==> src/rtl/lsu_seq.sv <==
`default_nettype none
// ============================================================================
// Module   : lsu_seq
// Purpose  : Load/store sequencer. Accepts one memory request, checks
//            alignment, runs a single-beat pipelined Wishbone B4 cycle on a
//            64-bit bus, places store bytes on lanes, and aligns and extends
//            load data for writeback.
// Revision : 1.0 - initial release
// ----------------------------------------------------------------------------
// Ports:
//   clk_i, reset_i         clock, asynchronous active-high reset
//   req_i .. rd_i          request from execute (sampled when busy_o=0)
//   busy_o                 pipeline stall while an access is in flight
//   done_o, rwe_o, rd_o    completion pulse, reg write enable, dest reg
//   rdat_o                 extended load result (held between loads)
//   misaligned_o, buserr_o fault flags, valid with done_o
//   wbm_*                  Wishbone B4 pipelined master port
// ============================================================================
module lsu_seq #(
  parameter int unsigned TIMEOUT = 255
) (
  input  logic        clk_i,
  input  logic        reset_i,
  input  logic        req_i,
  input  logic        we_i,
  input  logic [1:0]  size_i,
  input  logic        unsigned_i,
  input  logic [63:0] addr_i,
  input  logic [63:0] dat_i,
  input  logic [4:0]  rd_i,
  output logic        busy_o,
  output logic        done_o,
  output logic        rwe_o,
  output logic [4:0]  rd_o,
  output logic [63:0] rdat_o,
  output logic        misaligned_o,
  output logic        buserr_o,
  output logic        wbm_cyc_o,
  output logic        wbm_stb_o,
  output logic        wbm_we_o,
  output logic [63:0] wbm_adr_o,
  output logic [7:0]  wbm_sel_o,
  output logic [63:0] wbm_dat_o,
  input  logic [63:0] wbm_dat_i,
  input  logic        wbm_ack_i,
  input  logic        wbm_err_i,
  input  logic        wbm_stall_i
);

  typedef enum logic [1:0] {
    S_IDLE = 2'd0,
    S_REQ  = 2'd1,
    S_WAIT = 2'd2,
    S_FIN  = 2'd3
  } state_t;

  // Counter value at which the next bus cycle without a response aborts.
  localparam logic [7:0] TO_LAST = 8'(TIMEOUT - 1);

  state_t      state, state_nxt;
  logic [7:0]  to_cnt, to_cnt_nxt;
  logic        we_q, we_nxt;
  logic [1:0]  size_q, size_nxt;
  logic        uns_q, uns_nxt;
  logic [2:0]  off_q, off_nxt;

  logic        busy_nxt, done_nxt, rwe_nxt, mis_nxt, berr_nxt;
  logic        cyc_nxt, stb_nxt, bwe_nxt;
  logic [4:0]  rd_nxt;
  logic [63:0] rdat_nxt, adr_nxt, wdat_nxt;
  logic [7:0]  sel_nxt;

  // --------------------------------------------------------------------------
  // Request decode: lane mask and alignment check on the live request inputs
  // --------------------------------------------------------------------------
  logic        misaligned_in;
  logic [7:0]  lane_mask;
  logic [7:0]  sel_in;
  logic [63:0] store_lanes;

  always_comb begin
    lane_mask     = 8'h01;
    misaligned_in = 1'b0;
    unique case (size_i)
      2'd0: begin
        lane_mask     = 8'h01;
        misaligned_in = 1'b0;
      end
      2'd1: begin
        lane_mask     = 8'h03;
        misaligned_in = addr_i[0];
      end
      2'd2: begin
        lane_mask     = 8'h0F;
        misaligned_in = |addr_i[1:0];
      end
      default: begin
        lane_mask     = 8'hFF;
        misaligned_in = |addr_i[2:0];
      end
    endcase
  end

  // Only used for aligned requests, so the shifted mask never overflows.
  assign sel_in      = lane_mask << addr_i[2:0];
  assign store_lanes = dat_i << {addr_i[2:0], 3'b000};

  // --------------------------------------------------------------------------
  // Load data: shift the addressed lane down, then sign/zero extend
  // --------------------------------------------------------------------------
  logic [63:0] load_raw;
  logic [63:0] load_ext;

  assign load_raw = wbm_dat_i >> {off_q, 3'b000};

  always_comb begin
    load_ext = load_raw;
    unique case (size_q)
      2'd0:    load_ext = {{56{~uns_q & load_raw[7]}},  load_raw[7:0]};
      2'd1:    load_ext = {{48{~uns_q & load_raw[15]}}, load_raw[15:0]};
      2'd2:    load_ext = {{32{~uns_q & load_raw[31]}}, load_raw[31:0]};
      default: load_ext = load_raw;
    endcase
  end

  // --------------------------------------------------------------------------
  // Next-state and next-output logic. Every output is registered, so this
  // block computes the value each output register takes at the next edge.
  // --------------------------------------------------------------------------
  logic resp_seen;

  always_comb begin
    state_nxt  = state;
    to_cnt_nxt = to_cnt;
    we_nxt     = we_q;
    size_nxt   = size_q;
    uns_nxt    = uns_q;
    off_nxt    = off_q;
    rd_nxt     = rd_o;
    rdat_nxt   = rdat_o;
    adr_nxt    = wbm_adr_o;
    sel_nxt    = wbm_sel_o;
    wdat_nxt   = wbm_dat_o;
    rwe_nxt    = 1'b0;
    mis_nxt    = 1'b0;
    berr_nxt   = 1'b0;
    // In REQ a response only counts once the request itself is taken.
    resp_seen  = (state == S_WAIT) || !wbm_stall_i;

    unique case (state)
      S_IDLE: begin
        if (req_i) begin
          we_nxt     = we_i;
          size_nxt   = size_i;
          uns_nxt    = unsigned_i;
          off_nxt    = addr_i[2:0];
          rd_nxt     = rd_i;
          to_cnt_nxt = 8'd0;
          if (misaligned_in) begin
            state_nxt = S_FIN;
            mis_nxt   = 1'b1;
          end else begin
            state_nxt = S_REQ;
            adr_nxt   = {addr_i[63:3], 3'b000};
            sel_nxt   = sel_in;
            wdat_nxt  = we_i ? store_lanes : 64'd0;
          end
        end
      end

      S_REQ, S_WAIT: begin
        if (resp_seen && wbm_err_i) begin
          // err wins over a simultaneous ack
          state_nxt = S_FIN;
          berr_nxt  = 1'b1;
        end else if (resp_seen && wbm_ack_i) begin
          state_nxt = S_FIN;
          if (!we_q) begin
            rwe_nxt  = 1'b1;
            rdat_nxt = load_ext;
          end
        end else if (to_cnt == TO_LAST) begin
          state_nxt = S_FIN;
          berr_nxt  = 1'b1;
        end else begin
          to_cnt_nxt = to_cnt + 8'd1;
          if (state == S_REQ && !wbm_stall_i) begin
            state_nxt = S_WAIT;
          end
        end
      end

      default: begin
        state_nxt = S_IDLE;
      end
    endcase

    // FIN always leaves after one cycle, so entering it marks completion.
    done_nxt = (state_nxt == S_FIN);
    busy_nxt = (state_nxt != S_IDLE);
    cyc_nxt  = (state_nxt == S_REQ) || (state_nxt == S_WAIT);
    stb_nxt  = (state_nxt == S_REQ);
    bwe_nxt  = cyc_nxt & we_nxt;
  end

  // --------------------------------------------------------------------------
  // State and output registers
  // --------------------------------------------------------------------------
  always_ff @(posedge clk_i or posedge reset_i) begin
    if (reset_i) begin
      state        <= S_IDLE;
      to_cnt       <= 8'd0;
      we_q         <= 1'b0;
      size_q       <= 2'd0;
      uns_q        <= 1'b0;
      off_q        <= 3'd0;
      busy_o       <= 1'b0;
      done_o       <= 1'b0;
      rwe_o        <= 1'b0;
      misaligned_o <= 1'b0;
      buserr_o     <= 1'b0;
      rd_o         <= 5'd0;
      rdat_o       <= 64'd0;
      wbm_cyc_o    <= 1'b0;
      wbm_stb_o    <= 1'b0;
      wbm_we_o     <= 1'b0;
      wbm_adr_o    <= 64'd0;
      wbm_sel_o    <= 8'd0;
      wbm_dat_o    <= 64'd0;
    end else begin
      state        <= state_nxt;
      to_cnt       <= to_cnt_nxt;
      we_q         <= we_nxt;
      size_q       <= size_nxt;
      uns_q        <= uns_nxt;
      off_q        <= off_nxt;
      busy_o       <= busy_nxt;
      done_o       <= done_nxt;
      rwe_o        <= rwe_nxt;
      misaligned_o <= mis_nxt;
      buserr_o     <= berr_nxt;
      rd_o         <= rd_nxt;
      rdat_o       <= rdat_nxt;
      wbm_cyc_o    <= cyc_nxt;
      wbm_stb_o    <= stb_nxt;
      wbm_we_o     <= bwe_nxt;
      wbm_adr_o    <= adr_nxt;
      wbm_sel_o    <= sel_nxt;
      wbm_dat_o    <= wdat_nxt;
    end
  end

endmodule
`default_nettype wire

==> config.mk <==
export PLATFORM = asap7
export DESIGN_NAME = lsu_seq
export DESIGN_NICKNAME = d
export VERILOG_FILES = /design/src/rtl/lsu_seq.sv
export SDC_FILE = /design/constraint.sdc
export NUM_CORES = 1
export LEC_CHECK = 0
export BUFFER_PORTS_ARGS = -buffer_cell BUFx2_ASAP7_75t_R
export CAP_MARGIN = 20
export CORE_MARGIN = 1
export CORE_UTILIZATION = 27
export CORNER = BC
export CTS_BUF_LIST = BUFx8_ASAP7_75t_R BUFx16f_ASAP7_75t_R
export CTS_CLUSTER_DIAMETER = 30
export CTS_CLUSTER_SIZE = 28
export DETAILED_ROUTE_END_ITERATION = 16
export GPL_ROUTABILITY_DRIVEN = 0
export GPL_TIMING_DRIVEN = 0
export PLACE_DENSITY = 0.47
export SLEW_MARGIN = 20
export SYNTH_ARGS = -nofsm -noshare
export SYNTH_HDL_FRONTEND = slang
export SYNTH_SLANG_ARGS = --single-unit
==> constraint.sdc <==
# times in ps, capacitances in fF
create_clock -name clk_i -period 1330 [get_ports clk_i]
set_clock_uncertainty 5 [all_clocks]
set_input_delay 266 -clock clk_i [delete_from_list [all_inputs] [get_ports clk_i]]
set_output_delay 266 -clock clk_i [all_outputs]
set_load 10 [all_outputs]
==> asap7_excerpts/config.mk <==
# Excerpt of asap7/config.mk
# A value set with ?= is a default, which the design's own settings replace.
export DONT_USE_CELLS          = *x1p*_ASAP7* *xp*_ASAP7*
export DONT_USE_CELLS          += SDF* ICG*
export PLACE_DENSITY ?= 0.60
export MIN_ROUTING_LAYER       ?= M2
export MIN_CLK_ROUTING_LAYER   ?= M4
export MAX_ROUTING_LAYER       ?= M7
==> asap7_excerpts/tech.lef <==
# Excerpt of asap7/lef/asap7_tech_1x_201209.lef
LAYER M2
  TYPE ROUTING ;
  DIRECTION HORIZONTAL ;
  WIDTH 0.018 ;
  PITCH 0.045 0.036 ;
END M2
LAYER M3
  TYPE ROUTING ;
  DIRECTION VERTICAL ;
  PITCH 0.036 ;
  WIDTH 0.018 ;
END M3
LAYER M4
  TYPE ROUTING ;
  DIRECTION HORIZONTAL ;
  PITCH 0.048 ;
  WIDTH 0.024 ;
END M4
LAYER M5
  TYPE ROUTING ;
  DIRECTION VERTICAL ;
  PITCH 0.048 ;
  WIDTH 0.024 ;
END M5
LAYER M6
  TYPE ROUTING ;
  DIRECTION HORIZONTAL ;
  PITCH 0.064 ;
  WIDTH 0.032 ;
END M6
LAYER M7
  TYPE ROUTING ;
  DIRECTION VERTICAL ;
  PITCH 0.064 ;
  WIDTH 0.032 ;
  TYPE ROUTING ;
  DIRECTION VERTICAL ;
END M7
# Excerpt of asap7/lef/asap7sc7p5t_28_R_1x_220121a.lef
SITE asap7sc7p5t
  CLASS CORE ;
  SIZE 0.054 BY 0.270 ;
END asap7sc7p5t
==> asap7_excerpts/setRC.tcl <==
# Excerpt of asap7/setRC.tcl
# Resistance in kohm and capacitance in fF, per um of wire. Final timing uses extracted values instead.
set_layer_rc -layer M2 -resistance 4.62311E-02 -capacitance 1.84542E-01
set_layer_rc -layer M3 -resistance 3.63251E-02 -capacitance 1.53955E-01
set_layer_rc -layer M4 -resistance 2.03083E-02 -capacitance 1.89434E-01
set_layer_rc -layer M5 -resistance 1.93005E-02 -capacitance 1.71593E-01
set_layer_rc -layer M6 -resistance 1.18619E-02 -capacitance 1.76146E-01
set_layer_rc -layer M7 -resistance 1.25311E-02 -capacitance 1.47030E-01
set_wire_rc -signal -resistance 3.23151E-02 -capacitance 1.73323E-01
set_wire_rc -clock -resistance 5.13971E-02 -capacitance 1.44549E-01
==> asap7_excerpts/cells.lib <==
/* Parts of the Liberty data used for synthesis and timing (excerpt, values as in the source). It
   holds, for a selection of cell families, the type with the most instances after synthesis (run
   1). It also covers part of the worst setup path after layout (run 1). Some of that path's arcs
   have their delay table, with only the index points near the path's slews and loads. Where several
   tables fit an arc's edges, the slowest sets its delay; tables that set no delay on this path are
   left out. Units and nominal conditions, the same in each file, are given once. Other cells,
   attributes and tables are omitted. */
/* asap7/lib/NLDM/asap7sc7p5t_AO_RVT_FF_nldm_211120.lib.gz */
library (asap7sc7p5t_AO_RVT_FF_nldm_211120) {
  delay_model : table_lookup;
  capacitive_load_unit (1,ff);
  leakage_power_unit : "1pW";
  time_unit : "1ps";
  voltage_unit : "1V";
  input_threshold_pct_fall : 50;
  input_threshold_pct_rise : 50;
  nom_temperature : 0;
  nom_voltage : 0.77;
  output_threshold_pct_fall : 50;
  output_threshold_pct_rise : 50;
  slew_lower_threshold_pct_fall : 10;
  slew_lower_threshold_pct_rise : 10;
  slew_upper_threshold_pct_fall : 90;
  slew_upper_threshold_pct_rise : 90;
  operating_conditions (PVT_0P77V_0C) {
    process : 1;
    temperature : 0;
    voltage : 0.77;
  }
  lu_table_template (delay_template_7x7_x1) {
    variable_1 : input_net_transition;
    variable_2 : total_output_net_capacitance;
  }
  cell (AO21x1_ASAP7_75t_R) {
    area : 0.08748;
    leakage_power () {
      value : 82.0151;
    }
    pin (Y) {
      direction : output;
      function : "(A1 * A2) + (B)";
      max_capacitance : 46.08;
      timing () {
        related_pin : "A2";
        timing_sense : positive_unate;
        timing_type : combinational;
        cell_rise (delay_template_7x7_x1) {
          index_1 ("10, 20, 40");
          index_2 ("0.72, 1.44, 2.88");
          values ( \
            "13.773, 16.0403, 20.1113", \
            "15.9433, 18.2661, 22.3658", \
            "18.6427, 20.9522, 25.113" \
          );
        }
      }
    }
    pin (A1) {
      direction : input;
      capacitance : 0.620008;
    }
    pin (A2) {
      direction : input;
      capacitance : 0.634173;
    }
    pin (B) {
      direction : input;
      capacitance : 0.634463;
    }
  }
}
/* asap7/lib/NLDM/asap7sc7p5t_INVBUF_RVT_FF_nldm_220122.lib.gz */
library (asap7sc7p5t_INVBUF_RVT_FF_nldm_211120) {
  lu_table_template (delay_template_7x7_x1) {
    variable_1 : input_net_transition;
    variable_2 : total_output_net_capacitance;
  }
  cell (BUFx2_ASAP7_75t_R) {
    area : 0.0729;
    pin (Y) {
      direction : output;
      function : "A";
      max_capacitance : 92.16;
      timing () {
        related_pin : "A";
        timing_sense : positive_unate;
        timing_type : combinational;
        cell_rise (delay_template_7x7_x1) {
          index_1 ("5, 10");
          index_2 ("1.44, 2.88");
          values ( \
            "12.833, 15.1458", \
            "14.375, 16.6819" \
          );
        }
        cell_fall (delay_template_7x7_x1) {
          index_1 ("10, 20, 40, 80");
          index_2 ("5.76, 11.52");
          values ( \
            "21.0313, 27.9712", \
            "24.1683, 31.066", \
            "29.1814, 36.1697", \
            "36.0939, 43.2757" \
          );
        }
      }
    }
    pin (A) {
      direction : input;
      capacitance : 0.577042;
    }
  }
  cell (INVx1_ASAP7_75t_R) {
    area : 0.04374;
    leakage_power () {
      value : 32.6162;
    }
    pin (Y) {
      direction : output;
      function : "!A";
      max_capacitance : 46.08;
    }
    pin (A) {
      direction : input;
      capacitance : 0.683716;
    }
  }
}
/* asap7/lib/NLDM/asap7sc7p5t_OA_RVT_FF_nldm_211120.lib.gz */
library (asap7sc7p5t_OA_RVT_FF_nldm_211120) {
  lu_table_template (delay_template_7x7_x1) {
    variable_1 : input_net_transition;
    variable_2 : total_output_net_capacitance;
  }
  cell (OAI22x1_ASAP7_75t_R) {
    area : 0.1458;
    pin (Y) {
      direction : output;
      function : "(!A1 * !A2) + (!B1 * !B2)";
      max_capacitance : 46.08;
      timing () {
        related_pin : "A2";
        timing_sense : negative_unate;
        timing_type : combinational;
        when : "(!A1 * B1 * !B2)";
        cell_rise (delay_template_7x7_x1) {
          index_1 ("20, 40, 80");
          index_2 ("0.72, 1.44");
          values ( \
            "11.1002, 13.6362", \
            "14.253, 17.5424", \
            "18.7911, 22.9793" \
          );
        }
      }
    }
    pin (A1) {
      direction : input;
      capacitance : 1.19764;
    }
    pin (A2) {
      direction : input;
      capacitance : 1.33519;
    }
    pin (B1) {
      direction : input;
      capacitance : 1.10439;
    }
    pin (B2) {
      direction : input;
      capacitance : 1.24926;
    }
  }
}
/* asap7/lib/NLDM/asap7sc7p5t_SIMPLE_RVT_FF_nldm_211120.lib.gz */
library (asap7sc7p5t_SIMPLE_RVT_FF_nldm_250407) {
  lu_table_template (delay_template_7x7) {
    variable_1 : input_net_transition;
    variable_2 : total_output_net_capacitance;
  }
  cell (NOR2x1_ASAP7_75t_R) {
    area : 0.08748;
    pin (Y) {
      direction : output;
      function : "(!A * !B)";
      max_capacitance : 46.08;
      timing () {
        related_pin : "A";
        timing_sense : negative_unate;
        timing_type : combinational;
        cell_fall (delay_template_7x7) {
          index_1 ("20, 40");
          index_2 ("1.44, 2.88");
          values ( \
            "13.0528, 16.8839", \
            "16.8677, 21.8466" \
          );
        }
      }
    }
    pin (A) {
      direction : input;
      capacitance : 1.08944;
    }
    pin (B) {
      direction : input;
      capacitance : 1.10419;
    }
  }
}
/* asap7/lib/NLDM/asap7sc7p5t_SEQ_RVT_FF_nldm_220123.lib */
library (asap7sc7p5t_SEQ_RVT_FF_nldm_220123) {
  cell (DFFASRHQNx1_ASAP7_75t_R) {
    area : 0.37908;
    leakage_power () {
      value : 190.671;
    }
    pin (QN) {
      direction : output;
      function : "IQN";
      max_capacitance : 46.08;
    }
    pin (CLK) {
      direction : input;
      capacitance : 0.503152;
    }
    pin (D) {
      direction : input;
      capacitance : 0.623429;
    }
    pin (RESETN) {
      direction : input;
      capacitance : 0.802909;
    }
    pin (SETN) {
      direction : input;
      capacitance : 1.16446;
    }
    ff (IQN,IQNN) {
      clear : "!SETN";
      clocked_on : "CLK";
      next_state : "!D";
      preset : "!RESETN";
    }
  }
}
* The excerpt's cells in the synthesized netlist (run 1) *
instances and area
  library cell                   count  total area (um^2)
  INVx1                          284    12.422
  DFFASRHQNx1                    227    86.051
  AO21x1                         153    13.384
  BUFx2                          117    8.529
  NOR2x1                         35     3.062
  OAI22x1                        20     2.916
  types not in the excerpt (34)  782    82.873
  all cells                      1618   209.238

* Slew, load and delay along the final worst setup path (run 1) *
Loads are pin plus wire capacitance. Wire resistance can move a delay away from a plain table lookup.

start of the path
  kind = input to register
  arrival at the input port = 266.0 ps

arcs
  library cell  timing arc  edge in and out  wire delay to the input (ps)  input slew (ps)  fanout  load capacitance (fF)  arc delay (ps)
  BUFx2         A->Y        rise->rise       0.2                           0.6              2       1.49                   11.5
  BUFx3         A->Y        rise->rise       0.1                           7.7              10      9.48                   19.7
  AO21x1        A2->Y       rise->rise       1.4                           23.6             1       1.07                   17.5
  AO21x1        A2->Y       rise->rise       0.2                           10.1             2       1.61                   16.5
  BUFx3         A->Y        rise->rise       0.1                           13.3             10      10.82                  21.9
  NOR2x1        A->Y        rise->fall       0.8                           27.0             3       1.98                   15.9
  BUFx3         A->Y        fall->fall       0.1                           19.9             10      9.01                   22.7
  BUFx2         A->Y        fall->fall       1.3                           20.5             10      10.87                  27.9
  BUFx3         A->Y        fall->fall       0.7                           33.9             10      16.20                  30.7
  OAI22x1       A2->Y       fall->rise       4.9                           36.5             1       0.80                   14.1

at the end point
  arrival = 474.3 ps
  required time = 1374.2 ps
  slack = 899.9 ps

==> results of run 1 <==
[path summary, 6_finish.rpt]
| kind | endpoint | slack [ps] | cells after the start |
|---|---|---|---|
| max | wbm_dat_o[34] | 900 | 10 |
| min | wbm_dat_o[13] | 33 | 1 |
| max reg2reg | rdat_o[14] | 1053 | 9 |
| min reg2reg | wbm_dat_o[13] | 33 | 1 |
| max in group asynchronous | wbm_dat_o[2] | 1003 | 4 |
| min in group asynchronous | wbm_adr_o[9] | 209 | 2 |
[cells in the mapped netlist, drive strengths merged (10+ instances only)]
master / instances / area, um2
OR4: 10 / 1.02
AOI22: 57 / 8.31
OA21: 104 / 10.6
AO21: 153 / 13.4
DFFASRHQN: 227 / 86.1
BUF: 134 / 10.8
INV: 286 / 12.6
AO22: 14 / 1.84
AND3: 37 / 3.24
AND2: 88 / 7.81
OR2: 28 / 2.45
NAND2: 112 / 9.80
OAI21: 19 / 2.22
AO221: 15 / 2.19
NOR2: 35 / 3.06
OA211: 80 / 9.33
AOI21: 60 / 7.00
OR3: 94 / 8.22
OAI22: 20 / 2.92
[routing by layer]
layer | global-route usage (%) | wire, um
M2 | 21.9 | 2830
M7 | 0 | 2
M6 | 0 | 0
M4 | 2.66 | 651
M3 | 20.9 | 3750
M5 | 2.72 | 369
[logic make-up after synthesis]
group | count (synthesis)
other | 2
DFF | 227
AOI/OAI and AO/OA | 547
and+or+nand+nor | 420
xor gates and xnor gates | 2
buffers and inverters | 420
[flip-flops by register name (all words and copies together) (netlist names), 2 cells and up]
| signal | count |
|---|---|
| off_q | 3 |
| rd_o | 5 |
| rdat_o | 64 |
| size_q | 2 |
| state | 2 |
| to_cnt | 8 |
| wbm_adr_o | 61 |
| wbm_dat_o | 64 |
| wbm_sel_o | 8 |
[area by class of cell]
cell class	instances	area (um2)	share of cell area [%]
buffer	134	10.8	4.09
clock buffer	13	3.73	1.42
clock inverter	1	0.554	0.211
inverter	286	12.6	4.79
multi-input combinational	969	99.7	37.9
sequential	227	86.1	32.7
tap	256	7.46	2.84
tie	230	10.1	3.82
timing repair buffer	421	32.2	12.2
[worst max-delay path, stage by stage]
cell,delay (ps)
BUFx2,12
BUFx3,20
AO21x1,17
AO21x1,16
BUFx3,22
NOR2x1,16
BUFx3,23
BUFx2,28
BUFx3,31
OAI22x1,14
[power by group through the flow]
| stage | Clock [mW] | Combinational (mW) | Sequential (mW) |
|---|---|---|---|
| 2_1_floorplan | 0 | 0.890 | 0.487 |
| 3_3_place_gp | 0 | 1.13 | 0.498 |
| 3_5_place_dp | 0 | 1.13 | 0.491 |
| 4_1_cts | 0.180 | 1.13 | 0.484 |
| 5_1_grt | 0.187 | 1.16 | 0.489 |
| 6_report | 0.175 | 1.13 | 0.483 |
==> results.toml, run 1 <==
[outcome]
status = "completed"

[route]
drt_iter0_drc = 433
ant_nets = 0
post_drt_wl_per_cell_um = 3.00
via_count = 18300
vias_per_cell = 7.23
wirelength_mm = 7.60
detail_route.drc_violations = 0
dr.pass1.iters = 6

[timing]
min_period_ps = 430
tightestPinTransition_ps = 97.1
finalCritPeriodShare_pct = 32.3
setup_tns_ps = 0
finalMaxSlewViolations = 0
fmax_mhz = 2330
hold-worst-slack_ps = 33.0
hold_viol = 0
final.setup.worst_slack_ps = 900
finalSetupViolations = 0
relSlewSlack_pct = 69.7
rsz0062_at_grt = "no"

[logic_synthesis]
syn_area_um2 = 209
synth_fa_ha_area_share_pct = 0
synth_compound_area_share_pct = 29.6
ys_seq_elements = 227
synth_comb_area_leader = "compound AO/OA/AOI/OAI gates"
ys_types = 40
synth.avg_cell_area_um2 = 0.129
synth-simple-area-share_pct = 17.9
synth_ff_type = "DFFASRHQNx1"
synthXorXnorAreaFrac_pct = 0.153
yosysSeqAreaShare_pct = 41.1
async_reset_ff_share_pct = 100
synthCells = 1618
yosysWarnings = 1

[clocking]
cts_resized = 0
cts_setup_buffers = 0
cts.clk_slew.worst_paths_ps = 20
cts_made_buffers = 12
htreeDepth = 1
clock_path_buffers = 3
root_buffer = "BUFx8"
clkLatencyLatePin_ps = 64
cts_tree = "done"
cts_sinks = 227
ctsHoldBuffers = 0

[setup_path]
critPathMaxFanout = 10
arrival_ps = 474
cp-start-kind = "primary input"
critPathRequiredTime_ps = 1374
r2r_start = "state[0]"
crit_start = "size_i[0]"
crit_type = "primary input to register"
end_kind = "register"

[pwr]
pwr-share-comb_pct = 63.2
internal_power_mw = 0.870
leakage_nw = 133
ir_drop_v = 0.00168
seq_power_share_pct = 27.1
p_clk_share_pct = 9.8
p_per_area_mw_per_mm2 = 6780
p_total_mw = 1.79
p_sw_mw = 0.916
sw_frac_of_total_pct = 51.3

[placement]
port_buffers = 415
dp_cells = 2523
hpwl_mm = 6.15
post_dp_cell_area_um2 = 259
post-place-ws_ps = 835

[floorplanning]
rows = 102
dieArea_um2 = 890
die_h_um = 29.8
start_util_pct = 27.3
fp.coreArea_um2 = 766
die_w_um = 29.8
io_pins = 420

[finish]
fin_area_um2 = 263
nNetsFinal = 2488
drive_above_1_share_pct = 39.2
final_common_cell = "BUFx2"
fillers = 4032
area_growth_pct = 25.8
instances_no_fill = 2537
insertedDiodeCount = 0
mostFrequentLayoutCells = "532 x BUFx2, 283 x INVx1, 227 x DFFASRHQNx1, 227 x TIEHIx1, 153 x AO21x1"
post-route-util_pct = 34.4

[grt]
grt_util_all_layers_pct = 9.90
overflow = 0
grt_pass1_wl_mm = 10.8
grt_pass1_vias = 16700
grt_max_degree = 43

[hold_path]
hp-start = "wbm_dat_o[13]"
min-delay-path-class = "register to register"

[job]
cap_viol_max_count = 0
No activity file was read; power rests on OpenSTA's default activity.
==> run 2, diff against run 1 <==
Settings changed: ABC_AREA set to 1, PLACE_DENSITY 0.47 to 0.48.
Clock period 1330 ps to 390 ps, I/O delays scaled along.
==> run 2 against run 1 <==
Net effect:
- sequential share of layout area shrank 1.3 points
- first-iteration DRC count shrank 26%
- utilization shrank 0.47 points
- worst hold slack lost 19 ps
- synthesized cell count grew 9.5%
- non-clock buffer count shrank 12
- clock-buffer cell count is the same
- critical path type is now register to register
==> results.toml, run 2 <==
[logic_synthesis]
synth_comb_area_leader = "compound AO/OA/AOI/OAI gates"
ys_seq_elements = 227
ys_top_cells_by_area = "DFFASRHQNx1 39%, AO21x1 9.0%, AOI21x1 8.3%"
synth-simple-area-share_pct = 22.7
synth_ff_type = "DFFASRHQNx1"
synth.avg_cell_area_um2 = 0.125
synthXorXnorAreaFrac_pct = 0.290
yosysSeqAreaShare_pct = 38.9
synth_commonest_cells = "276 x INVx1, 229 x AO21x1, 227 x DFFASRHQNx1"
synth_most_common_cell = "INVx1"
yosysWarnings = 1
syn_area_um2 = 221
synth_fa_ha_area_share_pct = 0
synthCells = 1772
synth_top_area_cell = "DFFASRHQNx1"
async_reset_ff_share_pct = 100
synth_top_area_share_pct = 38.9
synth_compound_area_share_pct = 27.8
ys_types = 34

[pwr]
ir_drop_v = 0.00499
p_per_area_mw_per_mm2 = 24100
p_clk_share_pct = 9.1
sw_frac_of_total_pct = 53.7
p_sw_mw = 3.55
p_total_mw = 6.61
leakage_nw = 137
seq_power_share_pct = 25.7
internal_power_mw = 3.06
pwr-share-comb_pct = 65.3

[grt]
grt_pass1_wl_mm = 10.8
grt_pass1_vias = 17100
overflow = 0
grt_util_all_layers_pct = 9.46
grt_max_degree = 74

[clocking]
ctsHoldBuffers = 0
cts_made_buffers = 12
htreeDepth = 1
cts.clk_slew.worst_paths_ps = 17
cts_sinks = 227
clock_path_buffers = 3
cts_tree = "done"
root_buffer = "BUFx8"
cts_setup_buffers = 0
clkLatencyLatePin_ps = 67
cts_resized = 0

[finish]
nNetsFinal = 2637
drive_above_1_share_pct = 31.6
insertedDiodeCount = 0
regArea_um2 = 86.1
final_common_cell = "BUFx2"
multi_input_area_um2 = 113
mostFrequentLayoutCells = "507 x BUFx2, 275 x INVx1, 229 x AO21x1, 227 x DFFASRHQNx1, 227 x TIEHIx1"
fillers = 4247
area_growth_pct = 24.0
reg.largest.list = "rdat_o: 64 flops, wbm_dat_o: 64 flops, wbm_adr_o: 61 flops"

[timing]
final.setup.worst_slack_ps = 129
rsz0062_at_grt = "no"
tightestPinTransition_ps = 181
setup_tns_ps = 0
finalCritPeriodShare_pct = 66.8
relSlewSlack_pct = 43.6
min_period_ps = 261
finalMaxSlewViolations = 0
hold_viol = 0
finalSetupViolations = 0
fmax_mhz = 3840
hold-worst-slack_ps = 14.1

[route]
via_count = 18400
drt_iter0_drc = 321
dr.pass1.iters = 4
detail_route.drc_violations = 0
wirelength_mm = 7.58
vias_per_cell = 6.85
post_drt_wl_per_cell_um = 2.81
ant_nets = 0

[setup_path]
path_cells = "XOR2x2 -> AND2x2 -> NAND2x1 -> BUFx3 -> NOR2x1 -> AOI22x1"
arrival_ps = 305
critPathMaxFanout = 10
r2r_start = "state[0]"
crit_type = "register to register"
cp-start-kind = "register"
crit_start = "state[0]"
end_kind = "register"
critPathMaxStageDelay_ps = 52
slowest_stage = "DFFASRHQNx1"
critPathRequiredTime_ps = 434

[floorplanning]
io_pins = 420
start_util_pct = 27.3
fp.coreArea_um2 = 810
die_h_um = 30.6
dieArea_um2 = 939
die_w_um = 30.6
rows = 105

[placement]
post-place-ws_ps = 105
hpwl_mm = 6.21
port_buffers = 413

[hold_path]
min-delay-path-class = "primary input to asynchronous set/reset pin"

[outcome]
status = "completed"

[job]
cap_viol_max_count = 0
run 2: cell types whose count changed after synthesis, sizes merged, moves of 60 or more:
| cell | change |
|---|---|
| AOI21 | +98 |
| AND2 | +69 |
| NOR2 | +149 |
| OR3 | -90 |
| OA211 | -69 |
| OA21 | -74 |
| AO21 | +76 |
| OAI21 | +60 |
run 2: logic make-up (layout without fill, tap and decap cells):
kind of cell	after synthesis	in the layout
flip-flops	227	227
XOR/XNOR	4	4
other	2	230
buffers and inverters	408	838
AO/OA/AOI/OAI	570	570
AND/OR/NAND/NOR	561	561
run 2: worst paths after layout:
kind | to | slack [ps] | cells past startpoint
setup reg to reg | rdat_o[10] | 129 | 6
hold / removal | wbm_adr_o[40] | 14 | 2
hold reg to reg | rdat_o[0] | 33 | 1
setup / recovery | rdat_o[10] | 129 | 6
min in group clk_i | rd_o[4] | 19 | 2
max in group asynchronous | uns_q | 231 | 4
run 2: power by group through the flow:
stage,clock network (mW),registers (mW),logic (mW)
2_1_floorplan,0,1.68,3.48
3_3_place_gp,0,1.73,4.32
3_5_place_dp,0,1.72,4.33
4_1_cts,0.613,1.70,4.34
5_1_grt,0.636,1.72,4.47
6_report,0.599,1.70,4.31
run 2: area by class of cell:
type	instances	area share [%]
clock inverter	1	0.202
timing repair buffer	416	11.3
buffer	127	3.74
tap	263	2.79
sequential	227	31.4
multi-input combinational	1135	41.0
inverter	281	4.54
clock buffer	13	1.36
tie	230	3.67
run 2: per-layer routing:
metal  track usage, %  vias to the layer above  routed length [um]
M2               20.9                    10300                2800
M5               2.68                        2                 397
M7                  0                        -                   0
M6                  0                        0                   0
M4               2.63                      301                 661
M1                  -                     6708                   -
M3               19.8                     1136                3720
run 2: critical path: cells and delay by family, from the launching register on:
family	cells	cell delay, ps
buf+inv	1	30
compound gates	1	22
xor+xnor	1	35
flops	1	52
simple gates	3	87
run 2: stage by stage:
step | utilization, % | std cells | instance area (um2)
after detailed placement | 33.4 | 2679 | 270
after global placement | 33.2 | 2676 | 269
after global routing | 33.9 | 2693 | 274
final | 33.9 | 2693 | 274
after floorplan | - | 2000 | 231
after CTS | 33.9 | 2693 | 274
==> run 3, diff against run 2 <==
Settings changed: ABC_AREA 1 to 0.
Clock period 390 ps to 220 ps, I/O delays scaled along.
==> run 3 against run 2 <==
Net effect:
- the run now ends with setup timing unresolved
- non-clock buffer count is 144 higher
- via count grew 2.2%
- register-to-register slack got worse by 160 ps
- worst setup slack worse by 160 ps
- worst hold slack lost 11 ps
- global-route usage grew 0.39 points
- final area rose by 0.51%
- wire length up 0.41%
- sequential power increased by 71%
- clock-buffer cell count decreased by 1
- first-iteration DRC count is 5.6% higher
- largest cell class unchanged
==> results.toml, run 3 (same netlist as run 1, synthesis figures left out) <==
[pwr]
leakage_nw = 146
pwr-share-comb_pct = 64.5
seq_power_share_pct = 26.2
ir_drop_v = 0.00953
internal_power_mw = 5.48
p_total_mw = 11.1
p_sw_mw = 5.64
p_per_area_mw_per_mm2 = 40300
sw_frac_of_total_pct = 50.8
p_clk_share_pct = 9.4

[finish]
area_growth_pct = 31.8
nNetsFinal = 2620
reg.largest.list = "rdat_o: 64 flops, wbm_dat_o: 64 flops, wbm_adr_o: 61 flops"
drive_above_1_share_pct = 43.0
regArea_um2 = 86.1
instances_no_fill = 2669
fin_area_um2 = 276
multi_input_area_um2 = 100
insertedDiodeCount = 0
final_common_cell = "BUFx2"
fillers = 4010
mostFrequentLayoutCells = "591 x BUFx2, 279 x INVx1, 227 x DFFASRHQNx1, 227 x TIEHIx1, 153 x AO21x1"

[route]
post_drt_wl_per_cell_um = 2.85
ant_nets = 0
route.m3.wl_mm = 3.74
via_count = 18800
wirelength_mm = 7.61
drt_iter0_drc = 339
dr.pass1.iters = 4
vias_per_cell = 7.06
detail_route.drc_violations = 0
wl_m2_mm = 2.87
routed-wl-m4_um = 690

[floorplanning]
start_util_pct = 27.3
die_w_um = 29.8
die_h_um = 29.8
rows = 102
io_pins = 420
fp.coreArea_um2 = 766
dieArea_um2 = 890

[clocking]
clock_path_buffers = 3
cts_made_buffers = 12
cts_sinks = 227
root_buffer = "BUFx8"
clkLatencyLatePin_ps = 68
cts_tree = "done"
cts.clk_slew.worst_paths_ps = 27
htreeDepth = 1

[hold_path]
min-delay-path-class = "primary input to asynchronous set/reset pin"

[setup_path]
critPathRequiredTime_ps = 263
critPathMaxFanout = 7
ff2ff_path_depth = 9
crit_type = "register to register"
crit_start = "off_q[2]"
cp-start-kind = "register"
cp-endpoint = "rdat_o[56]"
r2r_slack_ps = -27
r2r_start = "off_q[2]"
arrival_ps = 289
end_kind = "register"
reg2reg_to = "rdat_o[56]"

[timing]
final.setup.worst_slack_ps = -26.7
hold_viol = 0
finalMaxSlewViolations = 0
finalSetupViolations = 56
rsz0062_at_grt = "yes"
min_period_ps = 247
relSlewSlack_pct = 45.0
fmax_mhz = 4050
tightestPinTransition_ps = 176
finalCritPeriodShare_pct = 112
setup_tns_ps = -1200

[outcome]
status = "finished, violations left"
violations = "setup timing"

[placement]
post_dp_cell_area_um2 = 259
hpwl_mm = 6.04
port_buffers = 415
dp_cells = 2520
post-place-ws_ps = -43.5

[grt]
grt_max_degree = 74
grt_pass1_wl_mm = 10.8
grt_util_all_layers_pct = 9.85
grt_pass1_vias = 17200
overflow = 0

[job]
cap_viol_max_count = 0
==> run 3: repair_timing <==
action,4_1_cts,5_1_grt
hold buffers,86,2
setup endpoints to repair,206,89
gates resized for setup,44,37
cloned,2,5
setup buffers,25,16
endpoints found under the hold margin,122,2
pin swaps,13,12
==> run 3: worst min path at each step <==
stage	cells after the start	to	from
after floorplan	1	wbm_sel_o[7]	wbm_sel_o[7]
final	4	wbm_adr_o[13]	reset_i
after detailed placement	1	wbm_dat_o[25]	wbm_dat_o[25]
after global routing	4	buserr_o	wbm_err_i
after CTS	3	wbm_dat_o[3]	dat_i[3]
after global placement	1	wbm_sel_o[7]	wbm_sel_o[7]
==> run 3: worst max-delay path, stage by stage (launching register included) <==
cell,delay (ps)
DFFASRHQNx1,53
BUFx3,20
AND2x4,14
BUFx4f,16
AO33x2,31
AO211x2,19
AND4x1,16
BUFx6f,20
BUFx12f,16
AOI22x1,11
==> run 3: per-stage QoR <==
step	hold slack, ps	util, %
3_5_place_dp	33.1	33.8
6_report	2.66	36.0
4_1_cts	0.228	35.6
5_1_grt	1.74	36.0
2_1_floorplan	31.9	-
3_3_place_gp	33.3	33.6
==> run 3: area by class of cell <==
cell class / count / share of cell area, %
buffer: 133 / 4.38
inverter: 286 / 4.64
tie: 230 / 3.65
multi-input combinational: 969 / 36.3
clock buffer: 12 / 1.24
timing repair buffer: 554 / 15.6
clock inverter: 2 / 0.338
tap: 256 / 2.71
sequential: 227 / 31.2
==> run 3: layer usage <==
| layer | up-vias | global-route usage [%] | share of wire (%) |
|---|---|---|---|
| M7 | - | 0 | 0 |
| M1 | 6766 | - | - |
| M2 | 10600 | 22.1 | 38 |
| M6 | 0 | 0 | 0.026 |
| M5 | 4 | 2.42 | 4.0 |
| M4 | 275 | 2.51 | 9.1 |
| M3 | 1247 | 20.9 | 49 |
==> run 3: power groups by stage <==
stage               Clock [mW]  Sequential, mW  Combinational [mW]
floorplan                    0            2.92                5.40
global placement             0            2.99                6.82
detailed placement           0            2.98                6.84
CTS                       1.07            2.92                7.08
global route              1.11            2.94                7.39
finish                    1.04            2.91                7.17
